## src/rtl/wb_regfile_pkg.sv

```systemverilog
// Shared constants and encodings for the writeback stage and register file.
package rv_pkg;

   localparam int XLEN    = 32;
   localparam int NREG    = 32;
   localparam int CNT_W   = 64;
   localparam int RADDR_W = $clog2(NREG);

   typedef enum logic [1:0] {
      WB_SEL_ALU  = 2'b00,
      WB_SEL_MEM  = 2'b01,
      WB_SEL_PC4  = 2'b10,
      WB_SEL_RSVD = 2'b11
   } wb_sel_e;

   localparam logic [2:0] F3_LB  = 3'b000;
   localparam logic [2:0] F3_LH  = 3'b001;
   localparam logic [2:0] F3_LW  = 3'b010;
   localparam logic [2:0] F3_LBU = 3'b100;
   localparam logic [2:0] F3_LHU = 3'b101;

endpackage

```

## src/rtl/wb_regfile_if.sv

```systemverilog
// MEM/WB-to-writeback bundle: pipeline register outputs in, read ports and forwarding out.
interface wb_regfile_if;
   import rv_pkg::*;

   logic                 wb_valid;
   logic [XLEN-1:0]      PC_plus_4_mo;
   logic [XLEN-1:0]      Read_data_dm_mo;
   logic [XLEN-1:0]      ALU_result_mo;
   logic [RADDR_W-1:0]   Rd_mo;
   logic [1:0]           Wr_data_sel_mo;
   logic                 Reg_wr_mo;
   logic [2:0]           load_fmt;
   logic [RADDR_W-1:0]   rs1_addr;
   logic [RADDR_W-1:0]   rs2_addr;
   logic [XLEN-1:0]      rs1_data;
   logic [XLEN-1:0]      rs2_data;
   logic [XLEN-1:0]      wb_data;
   logic                 wb_we;
   logic [CNT_W-1:0]     instret;

   modport master (
      output wb_valid, PC_plus_4_mo, Read_data_dm_mo, ALU_result_mo, Rd_mo,
             Wr_data_sel_mo, Reg_wr_mo, load_fmt, rs1_addr, rs2_addr,
      input  rs1_data, rs2_data, wb_data, wb_we, instret
   );

   modport slave (
      input  wb_valid, PC_plus_4_mo, Read_data_dm_mo, ALU_result_mo, Rd_mo,
             Wr_data_sel_mo, Reg_wr_mo, load_fmt, rs1_addr, rs2_addr,
      output rs1_data, rs2_data, wb_data, wb_we, instret
   );

endinterface

```

## src/rtl/wb_regfile_load_align.sv

```systemverilog
// Load data formatter: picks the addressed byte/halfword lane and extends it per funct3.
module load_align
   import rv_pkg::*;
(
   input  logic [XLEN-1:0] word_i,
   input  logic [1:0]      offset_i,
   input  logic [2:0]      funct3_i,
   output logic [XLEN-1:0] data_o
);

   logic [7:0]  byte_lane;
   logic [15:0] half_lane;

   always_comb begin
      byte_lane = word_i[7:0];
      case (offset_i)
         2'd0: byte_lane = word_i[7:0];
         2'd1: byte_lane = word_i[15:8];
         2'd2: byte_lane = word_i[23:16];
         2'd3: byte_lane = word_i[31:24];
         default: byte_lane = word_i[7:0];
      endcase
      // Halfword lane ignores offset bit 0; misaligned halfwords are not trapped here.
      half_lane = offset_i[1] ? word_i[31:16] : word_i[15:0];
   end

   always_comb begin
      data_o = word_i;
      case (funct3_i)
         F3_LB:   data_o = {{(XLEN-8){byte_lane[7]}}, byte_lane};
         F3_LH:   data_o = {{(XLEN-16){half_lane[15]}}, half_lane};
         F3_LW:   data_o = word_i;
         F3_LBU:  data_o = {{(XLEN-8){1'b0}}, byte_lane};
         F3_LHU:  data_o = {{(XLEN-16){1'b0}}, half_lane};
         default: data_o = word_i;
      endcase
   end

endmodule

```

## src/rtl/wb_regfile.sv

```systemverilog
// Writeback stage: selects the writeback value, commits it to the 32x32 register file
// with write-first read bypass, and counts retired instructions.
module wb_regfile
   import rv_pkg::*;
(
   input  logic         clk,
   input  logic         reset,
   wb_regfile_if.slave  bus
);

   logic [XLEN-1:0]  regs_q [NREG];
   logic [XLEN-1:0]  regs_d [NREG];
   logic [CNT_W-1:0] instret_q;
   logic [CNT_W-1:0] instret_d;
   logic [XLEN-1:0]  load_data;
   logic [XLEN-1:0]  wb_data;
   logic             wb_we;

   load_align u_load_align (
      .word_i   (bus.Read_data_dm_mo),
      .offset_i (bus.ALU_result_mo[1:0]),
      .funct3_i (bus.load_fmt),
      .data_o   (load_data)
   );

   always_comb begin
      wb_data = '0;
      case (wb_sel_e'(bus.Wr_data_sel_mo))
         WB_SEL_ALU:  wb_data = bus.ALU_result_mo;
         WB_SEL_MEM:  wb_data = load_data;
         WB_SEL_PC4:  wb_data = bus.PC_plus_4_mo;
         default:     wb_data = '0;
      endcase
      wb_we = bus.wb_valid & bus.Reg_wr_mo & (bus.Rd_mo != '0) &
              (wb_sel_e'(bus.Wr_data_sel_mo) != WB_SEL_RSVD);
   end

   always_comb begin
      regs_d = regs_q;
      if (wb_we) regs_d[bus.Rd_mo] = wb_data;
      instret_d = instret_q + CNT_W'(bus.wb_valid);
   end

   always_ff @(posedge clk or posedge reset) begin
      if (reset) begin
         regs_q    <= '{default: '0};
         instret_q <= '0;
      end else begin
         regs_q    <= regs_d;
         instret_q <= instret_d;
      end
   end

   // x0 check comes first so a (suppressed) write to x0 can never leak through the bypass.
   always_comb begin
      if (bus.rs1_addr == '0)                    bus.rs1_data = '0;
      else if (wb_we && bus.rs1_addr == bus.Rd_mo) bus.rs1_data = wb_data;
      else                                       bus.rs1_data = regs_q[bus.rs1_addr];

      if (bus.rs2_addr == '0)                    bus.rs2_data = '0;
      else if (wb_we && bus.rs2_addr == bus.Rd_mo) bus.rs2_data = wb_data;
      else                                       bus.rs2_data = regs_q[bus.rs2_addr];
   end

   assign bus.wb_data = wb_data;
   assign bus.wb_we   = wb_we;
   assign bus.instret = instret_q;

endmodule
```

## src/flat_wrapper.sv

```systemverilog
// flat-port wrapper written by rule: the top's interface ports become plain ports
module wb_regfile_flat import rv_pkg::*;
  (clk, reset, bus_wb_valid, bus_PC_plus_4_mo, bus_Read_data_dm_mo, bus_ALU_result_mo, bus_Rd_mo, bus_Wr_data_sel_mo, bus_Reg_wr_mo, bus_load_fmt, bus_rs1_addr, bus_rs2_addr, bus_rs1_data, bus_rs2_data, bus_wb_data, bus_wb_we, bus_instret);
  wb_regfile_if bus_i ();
  input  logic clk;
  input  logic reset;
  input wire logic [$bits(bus_i.wb_valid)-1:0] bus_wb_valid;
  input wire logic [$bits(bus_i.PC_plus_4_mo)-1:0] bus_PC_plus_4_mo;
  input wire logic [$bits(bus_i.Read_data_dm_mo)-1:0] bus_Read_data_dm_mo;
  input wire logic [$bits(bus_i.ALU_result_mo)-1:0] bus_ALU_result_mo;
  input wire logic [$bits(bus_i.Rd_mo)-1:0] bus_Rd_mo;
  input wire logic [$bits(bus_i.Wr_data_sel_mo)-1:0] bus_Wr_data_sel_mo;
  input wire logic [$bits(bus_i.Reg_wr_mo)-1:0] bus_Reg_wr_mo;
  input wire logic [$bits(bus_i.load_fmt)-1:0] bus_load_fmt;
  input wire logic [$bits(bus_i.rs1_addr)-1:0] bus_rs1_addr;
  input wire logic [$bits(bus_i.rs2_addr)-1:0] bus_rs2_addr;
  output wire logic [$bits(bus_i.rs1_data)-1:0] bus_rs1_data;
  output wire logic [$bits(bus_i.rs2_data)-1:0] bus_rs2_data;
  output wire logic [$bits(bus_i.wb_data)-1:0] bus_wb_data;
  output wire logic [$bits(bus_i.wb_we)-1:0] bus_wb_we;
  output wire logic [$bits(bus_i.instret)-1:0] bus_instret;
  assign bus_i.wb_valid = bus_wb_valid;
  assign bus_i.PC_plus_4_mo = bus_PC_plus_4_mo;
  assign bus_i.Read_data_dm_mo = bus_Read_data_dm_mo;
  assign bus_i.ALU_result_mo = bus_ALU_result_mo;
  assign bus_i.Rd_mo = bus_Rd_mo;
  assign bus_i.Wr_data_sel_mo = bus_Wr_data_sel_mo;
  assign bus_i.Reg_wr_mo = bus_Reg_wr_mo;
  assign bus_i.load_fmt = bus_load_fmt;
  assign bus_i.rs1_addr = bus_rs1_addr;
  assign bus_i.rs2_addr = bus_rs2_addr;
  assign bus_rs1_data = bus_i.rs1_data;
  assign bus_rs2_data = bus_i.rs2_data;
  assign bus_wb_data = bus_i.wb_data;
  assign bus_wb_we = bus_i.wb_we;
  assign bus_instret = bus_i.instret;
  wb_regfile u_core (.clk(clk), .reset(reset), .bus(bus_i));
endmodule
```

## config.mk

```make
export PLATFORM = ihp-sg13g2
export DESIGN_NAME = wb_regfile_flat
export DESIGN_NICKNAME = d
export VERILOG_FILES = /design/src/rtl/wb_regfile_pkg.sv /design/src/rtl/wb_regfile_if.sv /design/src/rtl/wb_regfile_load_align.sv /design/src/rtl/wb_regfile.sv /design/src/flat_wrapper.sv
export SDC_FILE = /design/constraint.sdc
export NUM_CORES = 2
export LEC_CHECK = 0
export BUFFER_PORTS_ARGS = -buffer_cell sg13g2_buf_2
export CORE_AREA = 18 18 376 557
export CTS_BUF_LIST = sg13g2_buf_8
export CTS_CLUSTER_SIZE = 6
export DETAILED_ROUTE_END_ITERATION = 12
export DIE_AREA = 0 0 394 575
export GPL_ROUTABILITY_DRIVEN = 0
export PLACE_DENSITY_LB_ADDON = 0.12
export SYNTH_ARGS = -nofsm -noshare
export SYNTH_HDL_FRONTEND = slang
export SYNTH_SLANG_ARGS = --single-unit
```

## constraint.sdc

```tcl
create_clock -name clk -period 19.26 [get_ports clk]
set_input_delay 0.963 -clock clk [delete_from_list [all_inputs] [get_ports clk]]
set_output_delay 0.963 -clock clk [all_outputs]
set_load 0.05 [all_outputs]
```

### Word-level counts from Yosys, hierarchy flattened

Cells that the tools add are included.

* bits in registers: 1088
* bits of input ports: 120
* output and inout bits: 161
* word-level logic and storage cells: 81

* $add $sub $neg: 1
* order comparisons: 4
* eq/ne operators: 11
* mux-type cells: 17
* bitwise logic cells: 6
* reduce and logical (&&, ||, !) cells: 9

Operators by type and width (number)
* $bwmux W1024: 1
* $bmux W32 S5: 2
* $mux W32: 9
* $demux W32 S5: 1
* $pmux W32 S4: 1
* $pmux W32 S3: 1
* $add A64 B1 Y64: 1
* $pmux W8 S4: 1
* $ge A6 B6 Y1 const B: 3
* $not A5 Y6: 3
* $mux W16: 1
* $eq A5 B5 Y1: 2
* $logic_not A5 Y1: 2
* $eq A2 B2 Y1 const B: 3
* $eq A3 B3 Y1 const B: 2
* $lt A6 B1 Y1 const B: 1
* $reduce_bool A5 Y1: 1
* $eq A2 B1 Y1 const B: 2
* $logic_not A2 Y1: 2
* $and A1 B1 Y1: 3
* $eq A3 B1 Y1 const B: 1
* $logic_and A1 B1 Y1: 3
* $logic_not A3 Y1: 1
* $ne A2 B2 Y1 const B: 1

### Depth between registers and ports, before layout

* depth in word-level cells: 6
* mapped depth: 12
* depth with buffers taken out: 8

### Cells and area by module

A second synthesis with hierarchy kept.

* cells, all modules: 5613
* area, all modules: 107846.2 µm²

Modules (own cells, without submodules)
* wb_regfile: times used 1, cells an instance 5510, area an instance 106616.8 µm², seq. area each 51732.2 µm²
* load_align: times used 1, cells an instance 103, area an instance 1229.4 µm², seq. area each 0.0 µm²

### Worst setup path before layout

OpenSTA, ideal clock, no wires.

* path kind: input to output
* start: input bus_Rd_mo[3]
* end: output bus_rs2_data[14]
* arrival time: 2.399 ns
* required time: 18.297 ns
* path slack: 15.898 ns
* stages on the path: 9
* buffers on the path: 5
* path through: buf_2 -> nor4_1 -> a221oi_1 -> buf_2 -> and3_1 -> buf_2 -> buf_4 -> buf_2 -> a221oi_1

* cells in the longest elaborated chain, start to end: 6
* elaborated cells on any way between the ends: 7
* those cells by class: eq/ne (1); mux (2); bitwise (2); reduce/logical (2)

RTL lines
* start: declaration: line flat_wrapper.sv:11 `input wire logic [$bits(bus_i.Rd_mo)-1:0] bus_Rd_mo;`
* $reduce_bool A5 Y1: line wb_regfile.sv:34 `wb_we = bus.wb_valid & bus.Reg_wr_mo & (bus.Rd_mo != '0) &`
* $and A1 B1 Y1 (2 in series): line wb_regfile.sv:34
* via bus_wb_we: line flat_wrapper.sv:20 `output wire logic [$bits(bus_i.wb_we)-1:0] bus_wb_we;`
* $logic_and A1 B1 Y1: line wb_regfile.sv:61 `else if (wb_we && bus.rs2_addr == bus.Rd_mo) bus.rs2_data = wb_data;`
* $mux W32: line wb_regfile.sv:61
* $mux W32: line wb_regfile.sv:60 `if (bus.rs2_addr == '0) bus.rs2_data = '0;`
* end: declaration: line flat_wrapper.sv:18 `output wire logic [$bits(bus_i.rs2_data)-1:0] bus_rs2_data;`

The timed path passes the listed nets, and every way through them passes these cells.

### Worst setup path after layout

* start: input bus_rs2_addr[0]
* end: output bus_rs2_data[25]

* cells in the longest elaborated chain, start to end: 6
* elaborated cells on any way between the ends: 9
* those cells by class: eq/ne (1); mux (5); bitwise (1); reduce/logical (2)

RTL lines
* start: declaration: line flat_wrapper.sv:16 `input wire logic [$bits(bus_i.rs2_addr)-1:0] bus_rs2_addr;`
* $not A5 Y6 (implied by the code): line wb_regfile.sv:62 `else bus.rs2_data = regs_q[bus.rs2_addr];`
* $bmux W32 S5: line wb_regfile.sv:62
* $mux W32 (implied by the code) (2 in series): line wb_regfile.sv:62
* $mux W32: line wb_regfile.sv:61
* $mux W32 *: line wb_regfile.sv:60

Mark *: on every way between the ends. The rest lies on a longest branch, timed or not. The select of a mux whose other input is x is not followed.

==> flow_summary.toml <==
[grt]
grt_pass1_vias = 48000
grt_pass1_wl_um = 420000
track_usage_pct = 16.7
antenna_found_initial = 1
grt_max_degree = 17
overflow = 0

[sta]
setup_tns_ns = 0
fin_skew_ns = 0.0129
fmax_mhz = 196
period_share_pct = 26.6
rsz0062_at_grt = "no"
drv_slew = 0
fin_crit_ns = 5.11
setup_viol = 0
max_slew_margin_pct = 52.6
drv_fanout = 1
final_hold_viol_count = 0
hold_ws_ns = 0.283
worst_slew_pin_slew_ns = 1.19

[setup_path]
cp_cell_sequence = "buf_2 -> buf_1 -> buf_1 -> buf_1 -> buf_1 -> buf_1 -> buf_1 -> buf_1 -> buf_1 -> o21ai_1 -> a221oi_1 -> o21ai_1 -> and2_1 -> a221oi_1 -> buf_2"
startpoint_type = "primary input"
crit_fanout = 8
required_ns = 18.30
crit_type = "primary input to output pin"
cpPeakStageDelay_ns = 0.36
crit_path_end_kind = "output pin"
path_buf_inv = 10
cp_slowest_cell = "buf_1"
arrival_ns = 4.15
reg2reg_slack_ns = 16.93
timing.critical_path.mode_cell = "buf_1"
cp_top_family = "buffers and inverters"

[yosys]
synthMuxAreaShare_pct = 17.9
synth_common_cells = "dfrbpq_1 (1056), o21ai_1 (653), nor2_1 (611), nand2_1 (591), a21oi_1 (545)"
synthDistinctLibCells = 33
yosys_most_used_dff = "dfrbpq_1"
netlist_instances = 5618
synth_area_leaders = "dfrbpq_1 (49%), mux4_1 (14%), o21ai_1 (5.6%)"
synth-simple-area-share_pct = 12.4
synth_compound_area_share_pct = 13.3
synth_comb_area_leader = "multiplexers"
synth_area_mm2 = 0.107
synth_top_area_share_pct = 48.5
yosysMostFrequentCell = "dfrbpq_1"
seq_area_frac_synth_pct = 48.5
ys_warn_count = 1
netlist.top_cell.by_area = "dfrbpq_1"
syn-num-nets = 5738
synth.avg_cell_area_um2 = 19.0
synthXorXnorAreaFrac_pct = 1.01
synth_seq_cells = 1056

[route]
vias = 51000
drc = 0
drtIter0Drc = 4792
drt-wirelength-per-cell_um = 47.0
ant_nets = 0
drt_first_pass_iters = 5
vias_per_cell = 7.99
routed_wl_um = 300000

[job]
max-cap-violations = 0

[power]
p_int_mw = 4.60
clkPwrFrac_pct = 26.8
comb_power_share_pct = 13.1
leakage_nw = 5510
ir_worst_vdd_mv = 2.42
p_per_area_mw_per_mm2 = 50.7
p_sw_mw = 1.21
seq_power_share_pct = 60.1
p_sw_share_pct = 20.7
power.total_mw = 5.81

[finish]
post-route-util_pct = 59.7
area_growth_pct = 7.51
drive_gt1_share_pct = 8.38
num-nets-final = 6491
antennaDiodeCount = 0

[clocking]
cts_resized = 0
numCtsBuffers = 225
clock_tree.buffer_depth = 4
h-tree-depth = 5
cts_root_buffer = "buf_8"
cts_setup_buffers = 0
clk_latency_ns = 0.48
ctsHoldBuffers = 0
cts_tree = "done"
clock_sinks = 1056
clk_pin_slew_worst_paths_ns = 0.03

[floorplanning]
coreArea_mm2 = 0.192
die-area_mm2 = 0.227
taps = 0
rows = 142
die_w_um = 394
die_height_um = 575
ios = 281
initial_core_util_pct = 55.5

[run_status]
status = "finished, violations left"
violations = "fanout limit"

[placed_design]
io_buffers = 280
hpwl_um = 232000

[worst_hold_path]
hold_path_class = "flop to flop"
[layer usage]
| metal | share of wire (%) | global-route usage, % | wire (µm) |
|---|---|---|---|
| Metal2 | 47 | 40.2 | 140000 |
| Metal5 | 0.29 | 0.107 | 876 |
| Metal3 | 44 | 26.5 | 133000 |
| Metal4 | 8.7 | 1.46 | 26000 |
[cell usage in the layout (no fill, tap or decap), types with 78 or more instances in the layout]
| cell | synthesis | layout |
|---|---|---|
| a21oi_1 | 545 | 545 |
| a221oi_1 | 129 | 129 |
| a22oi_1 | 112 | 112 |
| buf_1 | 109 | 918 |
| buf_2 | 407 | 280 |
| buf_8 | 15 | 241 |
| dfrbpq_1 | 1056 | 1056 |
| inv_1 | 78 | 78 |
| mux2_1 | 224 | 224 |
| mux4_1 | 394 | 394 |
| nand2_1 | 591 | 591 |
| nand2b_1 | 157 | 157 |
| nor2_1 | 611 | 611 |
| o21ai_1 | 653 | 653 |
[sequential cells by signal, summed over array words and instances (netlist names)]
register	count
u_core.bus.instret	64
u_core.regs_q	992
[worst paths after layout]
| path | start | end | cells past startpoint |
|---|---|---|---|
| setup / recovery | bus_rs2_addr[0] | bus_rs2_data[25] | 15 |
| hold / removal | u_core.bus.instret[63]$_DFF_PP0_ | u_core.bus.instret[63]$_DFF_PP0_ | 1 |
| setup reg to reg | u_core.bus.instret[0]$_DFF_PP0_ | u_core.bus.instret[55]$_DFF_PP0_ | 6 |
| hold reg to reg | u_core.bus.instret[63]$_DFF_PP0_ | u_core.bus.instret[63]$_DFF_PP0_ | 1 |
| max in group asynchronous | reset | u_core.regs_q[258]$_DFFE_PP0P_ | 12 |
| min in group asynchronous | reset | u_core.regs_q[473]$_DFFE_PP0P_ | 2 |
[per-stage QoR]
stage / area [µm²] / setup WS, ns / cells
after global placement: 109000 / 14.22 / 6144
final: 115000 / 14.15 / 6385
after global routing: 115000 / 13.97 / 6385
after floorplan: 107000 / 0.413 / 5618
after detailed placement: 109000 / 14.22 / 6144
after CTS: 115000 / 14.22 / 6385
[power by group through the flow]
stage | Combinational (mW) | Sequential (mW) | Clock [mW]
floorplan | 0.557 | 3.67 | 0
global placement | 0.735 | 3.51 | 0
detailed placement | 0.745 | 3.51 | 0
CTS | 0.749 | 3.49 | 1.54
global route | 0.813 | 3.51 | 1.63
finish | 0.759 | 3.49 | 1.56
[worst register-to-register path: stages (launching register included)]
cell and delay [ns]:
dfrbpq_1 0.22, nand4_1 0.25, nor3_2 0.31, nand4_1 0.51
nor3_1 0.56, nand4_1 0.23, xnor2_1 0.13
[cell families after synthesis]
| kind of cell | after synthesis |
|---|---|
| multiplexers | 618 |
| AND/OR/NAND/NOR | 1663 |
| flip-flops | 1056 |
| XOR/XNOR | 74 |
| buffers and inverters | 751 |
| AO/OA/AOI/OAI | 1456 |
[area by class of cell]
cell class	instances	area (µm²)
clock buffers	241	5680
flip-flops and latches	1056	51700
fillers	9742	77300
repair buffers	1198	9200
inverters	79	432
multi-input cells	3811	47600
(Power assumes the default switching activity.)
